The PDK used here is IHP SG13G2 with a modified .lib file: the timing, capacitance and power values were changed, while the .lef, .gds and wire RC files are unchanged. All results below are for the modified .lib, and differ from what the original PDK gives.

--- src/rtl/pipe_rca_pkg.sv ---
// Shared sizing defaults and configuration helpers for the pipelined RCA adder.
package pipe_rca_pkg;

  localparam int unsigned DEF_WIDTH = 16;
  localparam int unsigned DEF_CHUNK = 4;

  // Number of pipeline stages, one per CHUNK-bit slice.
  function automatic int unsigned calc_stages(input int unsigned width,
                                              input int unsigned chunk);
    return width / chunk;
  endfunction

  // Legal configuration: a nonzero chunk that tiles the word exactly.
  function automatic bit width_ok(input int unsigned width,
                                  input int unsigned chunk);
    return (chunk != 0) && (width >= chunk) && ((width % chunk) == 0);
  endfunction

endpackage

--- src/rtl/pipe_rca_adder_if.sv ---
// Operand/result handshake bundle for pipe_rca_adder.
interface pipe_rca_adder_if
  import pipe_rca_pkg::*;
#(
  parameter int unsigned WIDTH = DEF_WIDTH
);

  logic             in_valid;
  logic             in_ready;
  logic [WIDTH-1:0] a;
  logic [WIDTH-1:0] b;
  logic             cin;
  logic             sub;
  logic             out_valid;
  logic             out_ready;
  logic [WIDTH-1:0] sum;
  logic             cout;
  logic             ovf;

  // Producer/consumer side: drives operands and accepts results.
  modport master (
    output in_valid, a, b, cin, sub, out_ready,
    input  in_ready, out_valid, sum, cout, ovf
  );

  // Adder side.
  modport slave (
    input  in_valid, a, b, cin, sub, out_ready,
    output in_ready, out_valid, sum, cout, ovf
  );

endinterface

--- src/rtl/pipe_rca_adder_rca_slice.sv ---
// Combinational CHUNK-bit ripple-carry adder; also exposes the carry into its MSB.
module rca_slice #(
  parameter int unsigned CHUNK = 4
) (
  input  logic [CHUNK-1:0] a,
  input  logic [CHUNK-1:0] b,
  input  logic             cin,
  output logic [CHUNK-1:0] sum,
  output logic             cout,
  output logic             c_msb_in
);

  logic [CHUNK:0] c;

  // Bit-serial ripple through the slice.
  always_comb begin
    c    = '0;
    sum  = '0;
    c[0] = cin;
    for (int unsigned i = 0; i < CHUNK; i++) begin
      sum[i]   = a[i] ^ b[i] ^ c[i];
      c[i+1]   = (a[i] & b[i]) | (c[i] & (a[i] ^ b[i]));
    end
  end

  assign cout     = c[CHUNK];
  assign c_msb_in = c[CHUNK-1];

endmodule

--- src/rtl/pipe_rca_adder.sv ---
// Pipelined ripple-carry adder/subtractor: one CHUNK-bit slice resolved per stage,
// global-stall valid/ready pipeline, carry-out and signed overflow at the output.
module pipe_rca_adder
  import pipe_rca_pkg::*;
#(
  parameter int unsigned WIDTH = DEF_WIDTH,
  parameter int unsigned CHUNK = DEF_CHUNK
) (
  input  logic             clk,
  input  logic             rst_n,
  pipe_rca_adder_if.slave  bus
);

  localparam int unsigned STAGES = calc_stages(WIDTH, CHUNK);
  localparam int unsigned LAST   = STAGES - 1;
  localparam logic [WIDTH-1:0] SLICE_MASK = WIDTH'({CHUNK{1'b1}});

  // Reject configurations where the slices do not tile the word.
  if (!width_ok(WIDTH, CHUNK)) begin : g_bad_cfg
    $error("pipe_rca_adder: WIDTH must be a nonzero multiple of CHUNK");
  end

  // Stage registers: valid, operands (a and conditioned b), partial result, carry.
  logic [STAGES-1:0] v_q;
  logic [STAGES-1:0] c_q;
  logic [WIDTH-1:0]  a_q [STAGES];
  logic [WIDTH-1:0]  b_q [STAGES];
  logic [WIDTH-1:0]  r_q [STAGES];
  logic              ovf_q;

  // Per-stage inputs and slice results.
  logic [STAGES-1:0] v_in;
  logic [STAGES-1:0] c_in;
  logic [WIDTH-1:0]  a_in  [STAGES];
  logic [WIDTH-1:0]  b_in  [STAGES];
  logic [WIDTH-1:0]  r_in  [STAGES];
  logic [WIDTH-1:0]  r_nxt [STAGES];
  logic [CHUNK-1:0]  s_w   [STAGES];
  logic              co_w  [STAGES];
  logic              cm_w  [STAGES];

  logic advance_c;

  // Whole pipeline moves together unless a held result is blocking the output.
  assign advance_c = !v_q[LAST] || bus.out_ready;

  for (genvar k = 0; k < STAGES; k++) begin : g_stage
    if (k == 0) begin : g_head
      // Subtraction as a + ~b + ~borrow.
      assign v_in[k] = bus.in_valid;
      assign a_in[k] = bus.a;
      assign b_in[k] = bus.sub ? ~bus.b : bus.b;
      assign c_in[k] = bus.sub ? ~bus.cin : bus.cin;
      assign r_in[k] = '0;
    end else begin : g_body
      assign v_in[k] = v_q[k-1];
      assign a_in[k] = a_q[k-1];
      assign b_in[k] = b_q[k-1];
      assign c_in[k] = c_q[k-1];
      assign r_in[k] = r_q[k-1];
    end

    rca_slice #(
      .CHUNK (CHUNK)
    ) u_slice (
      .a        (a_in[k][k*CHUNK +: CHUNK]),
      .b        (b_in[k][k*CHUNK +: CHUNK]),
      .cin      (c_in[k]),
      .sum      (s_w[k]),
      .cout     (co_w[k]),
      .c_msb_in (cm_w[k])
    );

    // Merge this stage's slice into the partial result word.
    assign r_nxt[k] = (r_in[k] & ~(SLICE_MASK << (k * CHUNK)))
                    | (WIDTH'(s_w[k]) << (k * CHUNK));
  end

  // Pipeline registers; data only loads behind a valid op so outputs hold across bubbles.
  always_ff @(posedge clk or negedge rst_n) begin
    if (!rst_n) begin
      v_q   <= '0;
      c_q   <= '0;
      ovf_q <= 1'b0;
      for (int unsigned k = 0; k < STAGES; k++) begin
        a_q[k] <= '0;
        b_q[k] <= '0;
        r_q[k] <= '0;
      end
    end else if (advance_c) begin
      v_q <= v_in;
      for (int unsigned k = 0; k < STAGES; k++) begin
        if (v_in[k]) begin
          a_q[k] <= a_in[k];
          b_q[k] <= b_in[k];
          r_q[k] <= r_nxt[k];
          c_q[k] <= co_w[k];
        end
      end
      if (v_in[LAST]) begin
        ovf_q <= co_w[LAST] ^ cm_w[LAST];
      end
    end
  end

  assign bus.in_ready  = advance_c;
  assign bus.out_valid = v_q[LAST];
  assign bus.sum       = r_q[LAST];
  assign bus.cout      = c_q[LAST];
  assign bus.ovf       = ovf_q;

endmodule

--- src/flat_wrapper.sv ---
// flat-port wrapper written by rule: the top's interface ports become plain ports
module pipe_rca_adder_flat import pipe_rca_pkg::*;
#(
  parameter int unsigned WIDTH = DEF_WIDTH,
  parameter int unsigned CHUNK = DEF_CHUNK
)
  (clk, rst_n, bus_in_valid, bus_a, bus_b, bus_cin, bus_sub, bus_out_ready, bus_in_ready, bus_out_valid, bus_sum, bus_cout, bus_ovf);
  pipe_rca_adder_if #(.WIDTH(WIDTH)) bus_i ();
  input  logic clk;
  input  logic rst_n;
  input wire logic [$bits(bus_i.in_valid)-1:0] bus_in_valid;
  input wire logic [$bits(bus_i.a)-1:0] bus_a;
  input wire logic [$bits(bus_i.b)-1:0] bus_b;
  input wire logic [$bits(bus_i.cin)-1:0] bus_cin;
  input wire logic [$bits(bus_i.sub)-1:0] bus_sub;
  input wire logic [$bits(bus_i.out_ready)-1:0] bus_out_ready;
  output wire logic [$bits(bus_i.in_ready)-1:0] bus_in_ready;
  output wire logic [$bits(bus_i.out_valid)-1:0] bus_out_valid;
  output wire logic [$bits(bus_i.sum)-1:0] bus_sum;
  output wire logic [$bits(bus_i.cout)-1:0] bus_cout;
  output wire logic [$bits(bus_i.ovf)-1:0] bus_ovf;
  assign bus_i.in_valid = bus_in_valid;
  assign bus_i.a = bus_a;
  assign bus_i.b = bus_b;
  assign bus_i.cin = bus_cin;
  assign bus_i.sub = bus_sub;
  assign bus_i.out_ready = bus_out_ready;
  assign bus_in_ready = bus_i.in_ready;
  assign bus_out_valid = bus_i.out_valid;
  assign bus_sum = bus_i.sum;
  assign bus_cout = bus_i.cout;
  assign bus_ovf = bus_i.ovf;
  pipe_rca_adder #(.WIDTH(WIDTH), .CHUNK(CHUNK)) u_core (.clk(clk), .rst_n(rst_n), .bus(bus_i));
endmodule
--- config.mk ---
export PLATFORM = ihp-sg13g2
export DESIGN_NAME = pipe_rca_adder_flat
export DESIGN_NICKNAME = d
export VERILOG_FILES = /design/src/rtl/pipe_rca_pkg.sv /design/src/rtl/pipe_rca_adder_if.sv /design/src/rtl/pipe_rca_adder_rca_slice.sv /design/src/rtl/pipe_rca_adder.sv /design/src/flat_wrapper.sv
export SDC_FILE = /design/constraint.sdc
export NUM_CORES = 1
export LEC_CHECK = 0
export BUFFER_PORTS_ARGS = -buffer_cell sg13g2_buf_2
export CAP_MARGIN = 20
export CELL_PAD_IN_SITES_DETAIL_PLACEMENT = 1
export CELL_PAD_IN_SITES_GLOBAL_PLACEMENT = 2
export CORE_MARGIN = 20
export CORE_UTILIZATION = 45
export CTS_BUF_LIST = sg13g2_buf_4 sg13g2_buf_8
export DETAILED_ROUTE_END_ITERATION = 12
export LIB_FILES = /design/modified/sg13g2_stdcell_typ_1p20V_25C.lib
export PLACE_DENSITY = 0.95
export SKIP_CTS_REPAIR_TIMING = 1
export SLEW_MARGIN = 10
export SYNTH_ARGS = -nofsm -noshare
export SYNTH_HDL_FRONTEND = slang
export SYNTH_SLANG_ARGS = --single-unit
--- constraint.sdc ---
create_clock -name clk -period 3.8 [get_ports clk]
set_input_delay 0.76 -clock clk [delete_from_list [all_inputs] [get_ports clk]]
set_output_delay 0.76 -clock clk [all_outputs]
set_load 0.03 [all_outputs]
--- ihp-sg13g2_excerpts/config.mk ---
# Excerpt of ihp-sg13g2/config.mk
# The design's config.mk overrides what is set with ?=.
export DONT_USE_CELLS += \
sg13g2_lgcp_1 \
sg13g2_sighold \
sg13g2_slgcp_1 \
sg13g2_dfrbp_2
export MIN_ROUTING_LAYER    ?= Metal2
export MAX_ROUTING_LAYER    ?= Metal5
--- ihp-sg13g2_excerpts/tech.lef ---
# Excerpt of ihp-sg13g2/lef/sg13g2_tech.lef
LAYER Metal1
  TYPE ROUTING ;
  DIRECTION HORIZONTAL ;
  PITCH 0.42 ;
  WIDTH 0.16 ;
END Metal1
LAYER Metal2
  TYPE ROUTING ;
  DIRECTION VERTICAL ;
  PITCH 0.48 ;
  WIDTH 0.20 ;
END Metal2
LAYER Metal3
  TYPE ROUTING ;
  DIRECTION HORIZONTAL ;
  PITCH 0.42 ;
  WIDTH 0.20 ;
END Metal3
LAYER Metal4
  TYPE ROUTING ;
  DIRECTION VERTICAL ;
  PITCH 0.48 ;
  WIDTH 0.20 ;
END Metal4
LAYER Metal5
  TYPE ROUTING ;
  DIRECTION HORIZONTAL ;
  PITCH 0.42 ;
  WIDTH 0.20 ;
END Metal5
# Excerpt of ihp-sg13g2/lef/sg13g2_stdcell.lef
SITE CoreSite
  CLASS CORE ;
  SIZE 0.48 BY 3.78 ;
END CoreSite
--- ihp-sg13g2_excerpts/setRC.tcl ---
# Excerpt of ihp-sg13g2/setRC.tcl
# Resistance in kohm and capacitance in pF, per um of wire. Final timing uses extracted values instead.
set_layer_rc -layer Metal2 -resistance 2.53519E-03 -capacitance 1.69121E-04
set_layer_rc -layer Metal3 -resistance 1.54329E-03 -capacitance 1.82832E-04
set_layer_rc -layer Metal4 -resistance 6.31424E-04 -capacitance 1.66454E-04
set_layer_rc -layer Metal5 -resistance 6.84051E-04 -capacitance 8.57431E-05
set_wire_rc -signal -resistance 2.07259E-03 -capacitance 1.73072E-04
set_wire_rc -clock -resistance 2.48603E-03 -capacitance 1.44812E-04
--- ihp-sg13g2_excerpts/modified/cells.lib ---
/* Modified .lib (not the original IHP SG13G2 values) */
/* Excerpt of the modified library that the flow read. It holds, for a selection of cell families,
   the type with the most total area after synthesis of run 1. It also covers part of the worst
   setup path after layout of run 1. Delay tables are given for some arcs of that path, cut to the
   rows and columns near its slews and loads. The other tables are samples, cut to their first index
   points. Other cells, attributes and tables are omitted. */
/* /design/modified/sg13g2_stdcell_typ_1p20V_25C.lib (modified) */
library (sg13g2_stdcell_typ_1p20V_25C) {
  delay_model : table_lookup;
  capacitive_load_unit (1,pf);
  leakage_power_unit : "1pW";
  time_unit : "1ns";
  voltage_unit : "1V";
  nom_voltage : 1.2;
  power_lut_template (POWER_7x7ds1) {
    variable_1 : input_transition_time;
    variable_2 : total_output_net_capacitance;
  }
  lu_table_template (TIMING_DELAY_7x7ds1) {
    variable_1 : input_net_transition;
    variable_2 : total_output_net_capacitance;
  }
  power_lut_template (passive_POWER_7x1ds1) {
    variable_1 : input_transition_time;
  }
  cell (sg13g2_a21oi_1) {
    area : 9.072;
    cell_leakage_power : 147.675;
    pin (Y) {
      direction : "output";
      function : "!((A1*A2)+B1)";
      max_capacitance : 0.3;
      timing () {
        related_pin : "A1";
        timing_sense : negative_unate;
        timing_type : combinational;
        cell_rise (TIMING_DELAY_7x7ds1) {
          index_1 ("0.0186, 0.0966, 0.174");
          index_2 ("0.001, 0.0234, 0.039");
          values ( \
            "0.0609833, 0.232314, 0.349357", \
            "0.0944421, 0.274511, 0.392105", \
            "0.112758, 0.309988, 0.429078" \
          );
        }
      }
    }
    pin (A1) {
      direction : "input";
      capacitance : 0.00265225;
    }
    pin (A2) {
      direction : "input";
      capacitance : 0.00268355;
    }
    pin (B1) {
      direction : "input";
      capacitance : 0.0025329;
    }
  }
  cell (sg13g2_and2_1) {
    area : 9.072;
    cell_leakage_power : 111.464;
    pin (X) {
      direction : "output";
      function : "(A*B)";
      max_capacitance : 0.3;
      timing () {
        related_pin : "A";
        timing_sense : positive_unate;
        timing_type : combinational;
        cell_rise (TIMING_DELAY_7x7ds1) {
          index_1 ("0.0186, 0.0966, 0.174");
          index_2 ("0.001, 0.0234");
          values ( \
            "0.0994462, 0.202623", \
            "0.147731, 0.252368", \
            "0.179416, 0.285293" \
          );
        }
      }
    }
    pin (A) {
      direction : "input";
      capacitance : 0.00279682;
    }
    pin (B) {
      direction : "input";
      capacitance : 0.00278973;
    }
  }
  cell (sg13g2_buf_1) {
    area : 7.2576;
    pin (X) {
      direction : "output";
      function : "A";
      max_capacitance : 0.3;
      timing () {
        related_pin : "A";
        timing_sense : positive_unate;
        timing_type : combinational;
        cell_fall (TIMING_DELAY_7x7ds1) {
          index_1 ("0.174, 0.3294, 0.6408, 1.263");
          index_2 ("0.001, 0.0234");
          values ( \
            "0.169728, 0.263177", \
            "0.213687, 0.313288", \
            "0.271559, 0.382008", \
            "0.341811, 0.47158" \
          );
        }
      }
    }
    pin (A) {
      direction : "input";
      capacitance : 0.00226339;
    }
  }
  cell (sg13g2_buf_2) {
    area : 9.072;
    pin (X) {
      direction : "output";
      function : "A";
      max_capacitance : 0.6;
      timing () {
        related_pin : "A";
        timing_sense : positive_unate;
        timing_type : combinational;
        cell_fall (TIMING_DELAY_7x7ds1) {
          index_1 ("0.0186, 0.0966, 0.174");
          index_2 ("0.001, 0.0468");
          values ( \
            "0.0982868, 0.197334", \
            "0.156699, 0.25784", \
            "0.195103, 0.29931" \
          );
        }
      }
    }
    pin (A) {
      direction : "input";
      capacitance : 0.00261926;
    }
  }
  cell (sg13g2_buf_4) {
    area : 14.5152;
    cell_leakage_power : 232.774;
    pin (X) {
      direction : "output";
      function : "A";
      max_capacitance : 1.2;
    }
    pin (A) {
      direction : "input";
      capacitance : 0.00370215;
    }
  }
  cell (sg13g2_dfrbpq_1) {
    area : 48.9888;
    cell_leakage_power : 418.623;
    pin (Q) {
      direction : "output";
      function : "IQ";
      max_capacitance : 0.3;
      timing () {
        related_pin : "CLK";
        timing_sense : non_unate;
        timing_type : rising_edge;
        cell_rise (TIMING_DELAY_7x7ds1) {
          index_1 ("0.0186, 0.0966, 0.174");
          index_2 ("0.001, 0.0234");
          values ( \
            "0.228216, 0.323472", \
            "0.283069, 0.379165", \
            "0.320546, 0.416465" \
          );
        }
      }
    }
    pin (CLK) {
      direction : "input";
      capacitance : 0.00235423;
      internal_power () {
        rise_power (passive_POWER_7x1ds1) {
          index_1 ("0.0186, 0.0966, 0.174");
          values ( \
            "0.00662808, 0.0063963, 0.00641214" \
          );
        }
      }
    }
    pin (D) {
      direction : "input";
      capacitance : 0.00120668;
    }
    pin (RESET_B) {
      direction : "input";
      capacitance : 0.00432366;
    }
    ff (IQ,IQN) {
      clear : "RESET_B'";
      clocked_on : "CLK";
      next_state : "D";
    }
  }
  cell (sg13g2_inv_1) {
    area : 5.4432;
    cell_leakage_power : 54.1828;
    pin (Y) {
      direction : "output";
      function : "!(A)";
      max_capacitance : 0.3;
      timing () {
        related_pin : "A";
        timing_sense : negative_unate;
        timing_type : combinational;
        cell_rise (TIMING_DELAY_7x7ds1) {
          index_1 ("0.0186, 0.0966");
          index_2 ("0.001, 0.0234");
          values ( \
            "0.0289962, 0.119705", \
            "0.0561651, 0.179604" \
          );
        }
      }
    }
    pin (A) {
      direction : "input";
      capacitance : 0.00286745;
    }
  }
  cell (sg13g2_mux2_1) {
    area : 18.144;
    cell_leakage_power : 206.925;
    pin (X) {
      direction : "output";
      function : "(!S*A0)+(S*A1)";
      max_capacitance : 0.3;
      timing () {
        related_pin : "A0";
        timing_sense : positive_unate;
        timing_type : combinational;
        cell_rise (TIMING_DELAY_7x7ds1) {
          index_1 ("0.0186, 0.0966, 0.174");
          index_2 ("0.001, 0.0234");
          values ( \
            "0.122865, 0.232691", \
            "0.178094, 0.288438", \
            "0.215678, 0.327411" \
          );
        }
      }
      internal_power () {
        related_pin : "S";
        rise_power (POWER_7x7ds1) {
          index_1 ("0.0186, 0.0966");
          index_2 ("0.001, 0.0234, 0.039");
          values ( \
            "0.00462915, 0.00482326, 0.00483728", \
            "0.00458257, 0.00476683, 0.00479662" \
          );
        }
      }
    }
    pin (A0) {
      direction : "input";
      capacitance : 0.00258591;
    }
    pin (A1) {
      direction : "input";
      capacitance : 0.00268269;
    }
    pin (S) {
      direction : "input";
      capacitance : 0.00469679;
    }
  }
  cell (sg13g2_nand2_1) {
    area : 7.2576;
    cell_leakage_power : 64.9965;
    pin (Y) {
      direction : "output";
      function : "!(A*B)";
      max_capacitance : 0.3;
    }
    pin (A) {
      direction : "input";
      capacitance : 0.00300137;
    }
    pin (B) {
      direction : "input";
      capacitance : 0.00309724;
    }
  }
  cell (sg13g2_nand2b_1) {
    area : 9.072;
    pin (Y) {
      direction : "output";
      function : "!(!A_N*B)";
      max_capacitance : 0.3;
      timing () {
        related_pin : "A_N";
        timing_sense : positive_unate;
        timing_type : combinational;
        cell_fall (TIMING_DELAY_7x7ds1) {
          index_1 ("0.0186, 0.0966");
          index_2 ("0.0234, 0.039, 0.0648");
          values ( \
            "0.280874, 0.394294, 0.581516", \
            "0.338932, 0.452624, 0.64006" \
          );
        }
      }
    }
    pin (A_N) {
      direction : "input";
      capacitance : 0.00233187;
    }
    pin (B) {
      direction : "input";
      capacitance : 0.00314638;
    }
  }
  cell (sg13g2_nor2_1) {
    area : 7.2576;
    cell_leakage_power : 101.167;
    pin (Y) {
      direction : "output";
      function : "!(A+B)";
      max_capacitance : 0.3;
      timing () {
        related_pin : "A";
        timing_sense : negative_unate;
        timing_type : combinational;
        cell_rise (TIMING_DELAY_7x7ds1) {
          index_1 ("0.0186, 0.0966");
          index_2 ("0.001, 0.0234");
          values ( \
            "0.0545323, 0.224792", \
            "0.0852938, 0.265252" \
          );
        }
      }
    }
    pin (A) {
      direction : "input";
      capacitance : 0.00304068;
    }
    pin (B) {
      direction : "input";
      capacitance : 0.00291906;
    }
  }
  cell (sg13g2_o21ai_1) {
    area : 9.072;
    cell_leakage_power : 105.111;
    pin (Y) {
      direction : "output";
      function : "!((A1+A2)*B1)";
      max_capacitance : 0.3;
      timing () {
        related_pin : "A1";
        timing_sense : negative_unate;
        timing_type : combinational;
        cell_rise (TIMING_DELAY_7x7ds1) {
          index_1 ("0.0186, 0.0966");
          index_2 ("0.001, 0.0234, 0.039");
          values ( \
            "0.098257, 0.328732, 0.486546", \
            "0.140162, 0.376367, 0.534598" \
          );
        }
      }
    }
    pin (A1) {
      direction : "input";
      capacitance : 0.00374242;
    }
    pin (A2) {
      direction : "input";
      capacitance : 0.00370807;
    }
    pin (B1) {
      direction : "input";
      capacitance : 0.00356269;
    }
  }
  cell (sg13g2_or2_1) {
    area : 9.072;
    cell_leakage_power : 108.001;
    pin (X) {
      direction : "output";
      function : "(A+B)";
      max_capacitance : 0.3;
      timing () {
        related_pin : "A";
        timing_sense : positive_unate;
        timing_type : combinational;
        cell_rise (TIMING_DELAY_7x7ds1) {
          index_1 ("0.0186, 0.0966");
          index_2 ("0.001, 0.0234");
          values ( \
            "0.0772224, 0.167607", \
            "0.128137, 0.219238" \
          );
        }
      }
    }
    pin (A) {
      direction : "input";
      capacitance : 0.00219719;
    }
    pin (B) {
      direction : "input";
      capacitance : 0.00204444;
    }
  }
  cell (sg13g2_xnor2_1) {
    area : 14.5152;
    cell_leakage_power : 155.814;
    pin (Y) {
      direction : "output";
      function : "!(A^B)";
      max_capacitance : 0.3;
      timing () {
        related_pin : "A";
        timing_sense : non_unate;
        timing_type : combinational;
        cell_rise (TIMING_DELAY_7x7ds1) {
          index_1 ("0.0186, 0.0966");
          index_2 ("0.001, 0.0234");
          values ( \
            "0.0826821, 0.283351", \
            "0.124545, 0.332246" \
          );
        }
      }
      internal_power () {
        related_pin : "B";
        rise_power (POWER_7x7ds1) {
          index_1 ("0.0186, 0.0966, 0.174");
          index_2 ("0.001, 0.0234, 0.039");
          values ( \
            "0.00747738, 0.0074463, 0.00727666", \
            "0.00716042, 0.00730861, 0.0072726", \
            "0.00716567, 0.00732172, 0.00727003" \
          );
        }
      }
    }
    pin (A) {
      direction : "input";
      capacitance : 0.00556557;
    }
    pin (B) {
      direction : "input";
      capacitance : 0.00503743;
    }
  }
}
# results with the modified .lib
The excerpt's cells in the synthesized netlist of run 1
Cells by type
  dfrbpq_1: count 97, area of all instances 4751.9 µm²
  mux2_1: count 60, area of all instances 1088.6 µm²
  xnor2_1: count 31, area of all instances 450.0 µm²
  o21ai_1: count 45, area of all instances 408.2 µm²
  nand2_1: count 38, area of all instances 275.8 µm²
  nor2_1: count 16, area of all instances 116.1 µm²
  buf_4: count 7, area of all instances 101.6 µm²
  a21oi_1: count 9, area of all instances 81.6 µm²
  buf_2: count 7, area of all instances 63.5 µm²
  and2_1: count 6, area of all instances 54.4 µm²
  inv_1: count 8, area of all instances 43.5 µm²
  or2_1: count 4, area of all instances 36.3 µm²
  nand2b_1: count 3, area of all instances 27.2 µm²
  buf_1: count 2, area of all instances 14.5 µm²
  other types (14): count 49, area of all instances 593.2 µm²
  all cells: count 382, area of all instances 8106.7 µm²

Worst setup path after layout of run 1, arc by arc
Loads are pin plus wire capacitance. Wire resistance can move a delay away from a plain table lookup.
Launch
  path kind: input port to output port
  input arrival: 0.7600 ns
Arc by arc
  buf_2: timing arc A to X, transitions fall to fall, wire delay to the input 0.0000 ns, input slew 0.0001 ns, load capacitance 0.0040 pF, cell delay 0.0908 ns, output arrival 0.8509 ns
  nand2b_1: timing arc A_N to Y, transitions fall to fall, wire delay to the input 0.0000 ns, input slew 0.0310 ns, load capacitance 0.0413 pF, cell delay 0.4191 ns, output arrival 1.2700 ns
  buf_1: timing arc A to X, transitions fall to fall, wire delay to the input 0.0016 ns, input slew 0.4274 ns, load capacitance 0.0161 pF, cell delay 0.3011 ns, output arrival 1.5727 ns
  buf_2: timing arc A to X, transitions fall to fall, wire delay to the input 0.0002 ns, input slew 0.1079 ns, load capacitance 0.0347 pF, cell delay 0.2364 ns, output arrival 1.8093 ns
End of the path
  arrival time: 1.8100 ns
  required time: 3.0400 ns
  path slack: 1.2300 ns

# results with the modified .lib
==> metrics.txt, run 1 <==
global placement routability congestion around 0.51; Worst-Margin Slew 427 ps; root buf cell buf_4; Syn Nets 420; Antenna Cells 0; die area 30,400 um^2; Simple-Gate Fraction of Synth Area 9.29%; Synth warnings 1; max incr delay on CP 420 ps; status complete, but fails checks; core region area 17,200 um^2; Final period util 67.6%; multiplexer area fraction after synthesis 13.7%; Syn Inst Count ~380; Max Buffers Root-to-Sink 2; Synth Cell Area slightly above 8000 um^2; XOR/XNOR share of the synthesized area under 10%; clock network power share 20.2%; Synth Register Bits 97; Post-DP HPWL 10.0 mm; grt total ovfl 0; DRC 0; die height 174 um; area grow syn2layout 13.5%; Routed Antenna Nets 0; register area share after synthesis 58.6%; DIE WIDTH 174 um; max-slew violations 0; Critical Path RT between 3000 and 4000 ps; WP data arrival 1810 ps; largest fanout on the critical path 7; Avg Inst Size Synth approximately 21 um^2; CTS tree built; DR vias/cell 6.01; worst vdd ir 2.66 mV; Pleak roughly 630 nW; first-pass GRT wire length 20.9 mm; worst-skew pair later-pin latency 590 ps; vias post-DR 2,963; global-route usage over all layers 5.99%; main combinational cell family by area after synthesis multiplexers; Setup TNS 0 ps; CP max-delay cell nand2b_1; failing checks fanout limit; Top FF cell, synth dfrbpq_1; Layout Nets 518; FP Rows 34; WL final between 10 and 15 mm; Worst slew margin between 80% and 90%; Cell Int Power about 1.8 mW; Clock Pin Slew Worst Setup and Hold Paths 60 ps; fmax between 0.3 and 0.4 GHz; total power 2.73 mW; Top-Level Pins 58; sw power roughly 0.89 mW; worst-path cell chain buf_2 > nand2b_1 > buf_1 > buf_2; vias in the first global route ~3,300; cell mode on critical path buf_2; Final setup viols 0; Final Hold Slack 452 ps; Setup crit start kind primary input; Max-Cap Viols 0; crit end category output port; sequential power share between 50 and 60%; Min Clock Period, post-route approximately 2600 ps; max-fanout violation count 1; initial drt markers 129; initial antenna violation count 0; final core occ 53.4%; Cell variety after synth 28; DR pass1 iterations 4; Worst Hold Class register to register; pwr/cell area 297 nW/um^2; Num CTS Buffers 17; clock skew 11.7 ps; # Taps 0; port bufs 57; Compound-Gate Fraction of Synth Area roughly 8%; Comb pwr share 29.6%; share of cells above drive strength 1 16.6%; crit path kind primary input to output port; htree depth 4; Final Hold Violating Endpoints 0; clock sink total 97; largest net degree at the start of global routing 17; Sw Share 32.6%; DR WL/cell 26.2 um; RSZ-0062 raised after global routing no; Starting Density 47.1%
[critical path: cells and delay by family]
| kind | cells | cell delay, ps |
|---|---|---|
| buf+inv | 3 | 630 |
| simple gates | 1 | 420 |
[worst paths after layout]
| check | startpoint | endpoint | slack (ps) | cells after the start |
|---|---|---|---|---|
| max reg2reg | u_core.v_q[3] | u_core.a_in[12] | 1560 | 5 |
| min reg2reg | u_core.bus.sum[13] | u_core.bus.sum[13] | 450 | 1 |
| min | u_core.bus.sum[13] | u_core.bus.sum[13] | 450 | 1 |
| min in group asynchronous | rst_n | u_core.a_in[25] | 550 | 1 |
| max in group asynchronous | rst_n | u_core.r_in[33] | 2110 | 4 |
| max | bus_out_ready | bus_in_ready | 1230 | 4 |
[cells in the mapped netlist, types with 7 or more instances]
master    instances  share of area (%)
dfrbpq_1         97                 59
buf_2             7               0.78
nor2_1           16                1.4
o21ai_1          45                5.0
xnor2_1          31                5.6
buf_4             7                1.3
xor2_1           12                2.1
a21oi_1           9                1.0
mux2_1           60                 13
nand2_1          38                3.4
inv_1             8               0.54
nor3_1            7               0.78
[layout make-up]
class / instances / area, um^2
Fill cell: 1075 / 8010
Sequential cell: 97 / 4750
Multi-Input combinational cell: 261 / 3130
Timing Repair Buffer: 95 / 798
Clock buffer: 17 / 392
Clock inverter: 15 / 81.6
Inverter: 8 / 43.5
[power by group through the flow]
| stage | registers [mW] | logic, mW | clock network, mW |
|---|---|---|---|
| floorplan | 1.41 | 0.529 | 0 |
| global placement | 1.38 | 0.772 | 0 |
| detailed placement | 1.40 | 0.812 | 0 |
| CTS | 1.38 | 0.827 | 0.566 |
| global route | 1.42 | 0.908 | 0.601 |
| finish | 1.37 | 0.810 | 0.552 |
[per-layer routing]
layer	vias to the layer above	routed length [um]	share of wire (%)	GRT usage, %
Metal3	29	5740	44	9.57
Metal5	-	0	0	0
Metal4	0	148	1.1	0
Metal1	1596	-	-	-
Metal2	1338	7030	54	15.0
[through the flow]
stage          setup WS [ps]  instance area (um^2)  instances
3_3_place_gp            1060                  8730        461
4_1_cts                 1160                  9200        493
5_1_grt                 1050                  9200        493
2_1_floorplan           1720                  8110        382
6_report                1230                  9200        493
3_5_place_dp             915                  8730        461
[sequential cells by signal, summed over array words and instances (netlist names)]
| name | flops |
|---|---|
| u_core.c_q | 4 |
| u_core.v_q | 4 |
| u_core.r_in | 24 |
| u_core.bus.ovf | 1 |
| u_core.a_in | 24 |
| u_core.bus.sum | 16 |
| u_core.b_in | 24 |
[kinds of logic after synthesis]
group                  after synthesis
flip-flops                          97
AND/OR/NAND/NOR                     91
AO/OA/AOI/OAI                       66
multiplexers                        61
XOR/XNOR                            43
buffers and inverters               24
[cells in the final DEF (no fill, tap or decap), types with 2 or more instances in the layout]
master,n
dfrbpq_1,97
mux2_1,60
buf_2,60
o21ai_1,45
nand2_1,38
buf_1,35
xnor2_1,31
inv_1,23
nor2_1,16
buf_8,16
xor2_1,12
a21oi_1,9
nor3_1,7
and2_1,6
a21o_1,6
nor2b_1,5
nand3_1,4
or2_1,4
nand2b_1,3
and3_1,3
a21oi_2,2
nand2_2,2
a221oi_1,2
a22oi_1,2
(Power assumes the default switching activity.)
==> inputs of run 2 (changes only) <==
--- a/config.mk
+++ b/config.mk
@@ -10,11 +10,11 @@
 export CELL_PAD_IN_SITES_DETAIL_PLACEMENT = 1
 export CELL_PAD_IN_SITES_GLOBAL_PLACEMENT = 2
 export CORE_MARGIN = 20
-export CORE_UTILIZATION = 45
+export CORE_UTILIZATION = 38
 export CTS_BUF_LIST = sg13g2_buf_4 sg13g2_buf_8
 export DETAILED_ROUTE_END_ITERATION = 12
 export LIB_FILES = /design/modified/sg13g2_stdcell_typ_1p20V_25C.lib
-export PLACE_DENSITY = 0.95
+export PLACE_DENSITY = 0.9
 export SKIP_CTS_REPAIR_TIMING = 1
 export SLEW_MARGIN = 10
 export SYNTH_ARGS = -nofsm -noshare
==> constraint.sdc (replaced) <==
create_clock -name clk -period 2.3 [get_ports clk]
set_input_delay 0.46 -clock clk [delete_from_list [all_inputs] [get_ports clk]]
set_output_delay 0.46 -clock clk [all_outputs]
set_load 0.03 [all_outputs]
# results with the modified .lib
==> run 2 against run 1 <==
Clock power is 64% higher. First-iteration DRC count is 29% lower. Critical path type is now register to output port. Cell area is 0.95% higher. Sequential power is 66% higher. Hold slack worse by 85 ps. Wire length is 1.4% higher. The flow still finishes with violations (fanout limit).
==> metrics.txt, run 2 (same netlist as run 1, synthesis figures left out) <==
max incr delay on CP ~360 ps; hold path startpoint bus_a[10]; Min Clock Period, post-route 2110 ps; RSZ-0062 raised after global routing yes; grt total ovfl 0; Clock Pin Slew Worst Setup and Hold Paths roughly 50 ps; port bufs 57; sequential power share 49.9%; crit end category output port; Final period util 91.6%; Comb pwr share just over 30%; clock network power share between 10% and 20%; # Taps 0; Final setup viols 0; GR Layer Usage Metal3 8.48%; Layout Nets 522; Final Hold Violating Endpoints 0; Sw Share roughly 32%; max-fanout violation count 1; DRC 0; vias in the first global route 3,278; Fillers 1,323; Final Hold Slack 367 ps; worst vdd ir 6.66 mV; crit path kind register to output port; Setup TNS 0 ps; most common cell after layout, fill and taps aside dfrbpq_1; initial drt markers between 90 and 100; fmax 0.475 GHz; vias post-DR 2,969; Pleak around 880 nW; status complete, but fails checks; Num CTS Buffers 17; Top-Level Pins 58; largest net degree at the start of global routing 17; worst-skew pair later-pin latency 400 ps; Cell Int Power 3.08 mW; Metal4 usage 0%; DR WL/cell 26.4 um; first-pass GRT wire length 21.0 mm; pwr/cell area 491 nW/um^2; worst-path cell chain nand2b_1 > buf_1 > buf_2; max-slew violations 0; area grow syn2layout 14.5%; CP max-delay cell nand2b_1; root buf cell buf_8; global placement routability congestion 0.506; DIE WIDTH 186 um; GRT Metal2 Usage 13.4%; Worst slew margin 79.6%; clock skew a little over 8 ps; largest fanout on the critical path 6; die height 186 um; clock sink total just under 100; Setup WS pre-CTS -123 ps; Post-DP HPWL approximately 10 mm; Max Buffers Root-to-Sink 2; most frequent cells in the layout 97 x dfrbpq_1, 69 x buf_2, 60 x mux2_1, 45 x o21ai_1, 38 x nand2_1; FP Rows 37; Worst Hold Class primary input to register; global-route usage over all layers 5.34%; htree depth 4; Setup crit start kind register; Starting Density 39.9%; FF-to-FF Start u_core.v_q[3]; share of cells above drive strength 1 a little under a fifth; die area 34,600 um^2; sw power 1.47 mW; crit path launch u_core.v_q[3]; WL final 13.1 mm; Antenna Cells 0; Max-Cap Viols 0; failing checks fanout limit; Worst-Margin Slew ~510 ps; initial antenna violation count 0; gr busiest metal Metal2; Routed Antenna Nets 0; DR pass1 iterations 5; final worst slack 193 ps; WP data arrival 1650 ps; core region area around 20,000 um^2; DR vias/cell 5.97; final core occ between 40% and 50%; CTS tree built; Critical Path RT between 1500 and 2000 ps
run 2: final timing paths:
kind / end / slack (ps) / cells after the start
worst min-delay path: u_core.a_in[42] / 370 / 2
max in group asynchronous: u_core.b_in[39] / 930 / 4
worst max register to register: u_core.r_in[18] / 220 / 4
min in group asynchronous: u_core.b_in[28] / 480 / 1
worst min register to register: u_core.bus.sum[13] / 460 / 1
worst max-delay path: bus_in_ready / 190 / 3
run 2: power groups by stage:
stage	Combinational (mW)	Clock, mW	Sequential, mW
2_1_floorplan	0.874	0	2.33
3_3_place_gp	1.32	0	2.28
6_report	1.38	0.904	2.27
3_5_place_dp	1.39	0	2.31
4_1_cts	1.41	0.927	2.29
5_1_grt	1.54	0.990	2.34
run 2: final cells by class:
class	count	area [um^2]	area share, %
multi-input cells	261	3130	33.7
flip-flops and latches	97	4750	51.2
clock inverters	15	81.6	0.879
clock buffers	17	401	4.32
repair buffers	99	876	9.44
inverters	8	43.5	0.469
run 2: worst max-delay path, delay by kind of cell, from the launching register on:
family / cells / cell delay, ps
buffers and inverters: 2 / 590
AND/OR/NAND/NOR: 1 / 360
flip-flops: 1 / 280
run 2: layer usage:
metal,up-vias,wire length [um]
Metal1,1611,-
Metal2,1335,7290
Metal4,2,63
Metal5,-,7
Metal3,21,5740
run 2: stage by stage:
stage / cell area, um^2 / power, mW / cells
finish: 9290 / 4.56 / 497
global route: 9290 / 4.87 / 497
CTS: 9290 / 4.62 / 497
detailed placement: 8800 / 3.70 / 465
global placement: 8800 / 3.60 / 464
floorplan: 8110 / 3.20 / 382
==> inputs of run 3 (changes only) <==
--- a/config.mk
+++ b/config.mk
@@ -15,6 +15,7 @@
 export DETAILED_ROUTE_END_ITERATION = 12
 export LIB_FILES = /design/modified/sg13g2_stdcell_typ_1p20V_25C.lib
 export PLACE_DENSITY = 0.9
+export REMOVE_ABC_BUFFERS = 1
 export SKIP_CTS_REPAIR_TIMING = 1
 export SLEW_MARGIN = 10
 export SYNTH_ARGS = -nofsm -noshare
# results with the modified .lib
==> run 3 against run 2 <==
The run still ends with fanout limit unresolved. First-iteration DRC count grew 33%. Hold slack worse by 7.9 ps. Count of clock-buffer cells in the layout unchanged. Sequential power barely moved. Register-to-register slack better by 50 ps. Critical endpoint is now u_core.r_in[10]. Highest routed layer is now Metal4.
==> metrics.txt, run 3 (same netlist as run 1, synthesis figures left out) <==
Area after DPL 8890 um^2; Final Hold Violating Endpoints 0; WP data arrival 2210 ps; Routed Antenna Nets 0; Min-Delay Path Depth 2; gr busiest metal Metal2; worst vdd ir 4.74 mV; DR WL/cell about 27 um; vias post-DR between 2,000 and 3,000; Max Buffers Root-to-Sink 2; failing checks fanout limit; port bufs 57; worst r2r path cells 5; Post-DP HPWL between 10 and 15 mm; FF-to-FF Start u_core.v_q[3]; clock sink total 97; area grow syn2layout 15.7%; max incr delay on CP 510 ps; Starting Density between 30 and 40%; reg-to-reg slack, setup between 200 and 300 ps; grt total ovfl 0; DRC 0; GRT Metal2 Usage 14.7%; vias in the first global route 3,139; WP buf/inv 1; Pleak 869 nW; share of cells above drive strength 1 19.0%; CP max-delay cell nand2_1; Fillers between 1,000 and 1,500; Clock Pin Slew Worst Setup and Hold Paths 60 ps; Top Family by Delay on Critical Path simple AND/OR/NAND/NOR gates; htree depth 4; Metal4 usage 0%; Worst Hold Class primary input to register; hold path startpoint bus_a[15]; crit path kind register to register; die area 34,600 um^2; Critical Path RT between 2000 and 2500 ps; global-route usage over all layers 5.39%; WL final 13.3 mm; Worst slew margin 81.7%; fmax just under 0.5 GHz; DIE WIDTH 186 um; global placement routability congestion 0.506; GR Layer Usage Metal3 7.68%; Reg2Reg Capture Point u_core.r_in[10]; Worst-Margin Slew 460 ps; Levels on crit path 5; RSZ-0062 raised after global routing no; final worst slack roughly 270 ps; Final Instance Area roughly 9400 um^2; Antenna Cells 0; worst-skew pair later-pin latency 400 ps; crit end category register; DR vias/cell 5.78; root buf cell buf_8; Final setup viols 0; die height 186 um; DR pass1 iterations 4; Min Clock Period, post-route ~2000 ps; most common cell after layout, fill and taps aside dfrbpq_1; FP Rows 37; # Taps 0; Final Hold Slack 359 ps; pwr/cell area 489 nW/um^2; first-pass GRT wire length between 20 and 25 mm; max-slew violations 0; max-fanout violation count 1; Metal3 wire length about 5.3 mm; Top-Level Pins 58; Final period util about nine tenths; Worst Hold Endpoint u_core.a_in[47]; initial antenna violation count 0; clock skew 5.20 ps; Num CTS Buffers 17; initial drt markers around 120; most frequent cells in the layout 97 x dfrbpq_1, 66 x buf_2, 60 x mux2_1, 45 x o21ai_1, 38 x nand2_1; Max-Cap Viols 0; cell mode on critical path nand2_1; CTS tree built; status complete, but fails checks; largest net degree at the start of global routing 17; core region area about 20,000 um^2; Setup WS pre-CTS ~41 ps; Routed Metal4 length 69 um; largest fanout on the critical path 7; Setup crit start kind register; Layout Nets around 520; wl on Metal2 7.87 mm; worst-path cell chain nand2b_1 > nand2_1 > buf_1 > nand2_1 > o21ai_1
run 3: worst max path at each step:
stage          slack (ps)           from               to
6_report              270  u_core.v_q[3]  u_core.r_in[10]
4_1_cts               220  u_core.v_q[3]  u_core.r_in[10]
5_1_grt                30  u_core.v_q[3]  u_core.r_in[10]
2_1_floorplan        -780  u_core.v_q[3]  u_core.r_in[20]
3_5_place_dp           40  bus_out_ready   u_core.r_in[9]
3_3_place_gp          160  bus_out_ready   u_core.r_in[9]
run 3: metal layers:
layer	vias up	share of wire, %
Metal4	0	0.52
Metal5	-	0
Metal2	1271	59
Metal3	10	40
Metal1	1605	-
run 3: layout make-up:
| class | instances | area, um^2 | share of cell area (%) |
|---|---|---|---|
| sequential | 97 | 4750 | 50.7 |
| clock buffer | 17 | 401 | 4.28 |
| timing repair buffer | 101 | 967 | 10.3 |
| multi-input combinational | 261 | 3130 | 33.4 |
| inverter | 8 | 43.5 | 0.464 |
| clock inverter | 15 | 81.6 | 0.871 |
run 3: report_power, final:
group / switching, mW / internal (mW)
clock: 0.391 / 0.516
sequential: 0.304 / 1.96
combinational: 0.779 / 0.632
total: 1.47 / 3.11
run 3: stage by stage:
| stage | TNS (ps) | power (mW) | cells | util (%) |
|---|---|---|---|---|
| 2_1_floorplan | -41660 | 3.17 | 366 | - |
| 3_3_place_gp | 0 | 3.64 | 467 | 43.7 |
| 3_5_place_dp | 0 | 3.73 | 467 | 43.7 |
| 4_1_cts | 0 | 4.65 | 499 | 46.1 |
| 5_1_grt | 0 | 4.89 | 499 | 46.1 |
| 6_report | 0 | 4.58 | 499 | 46.1 |
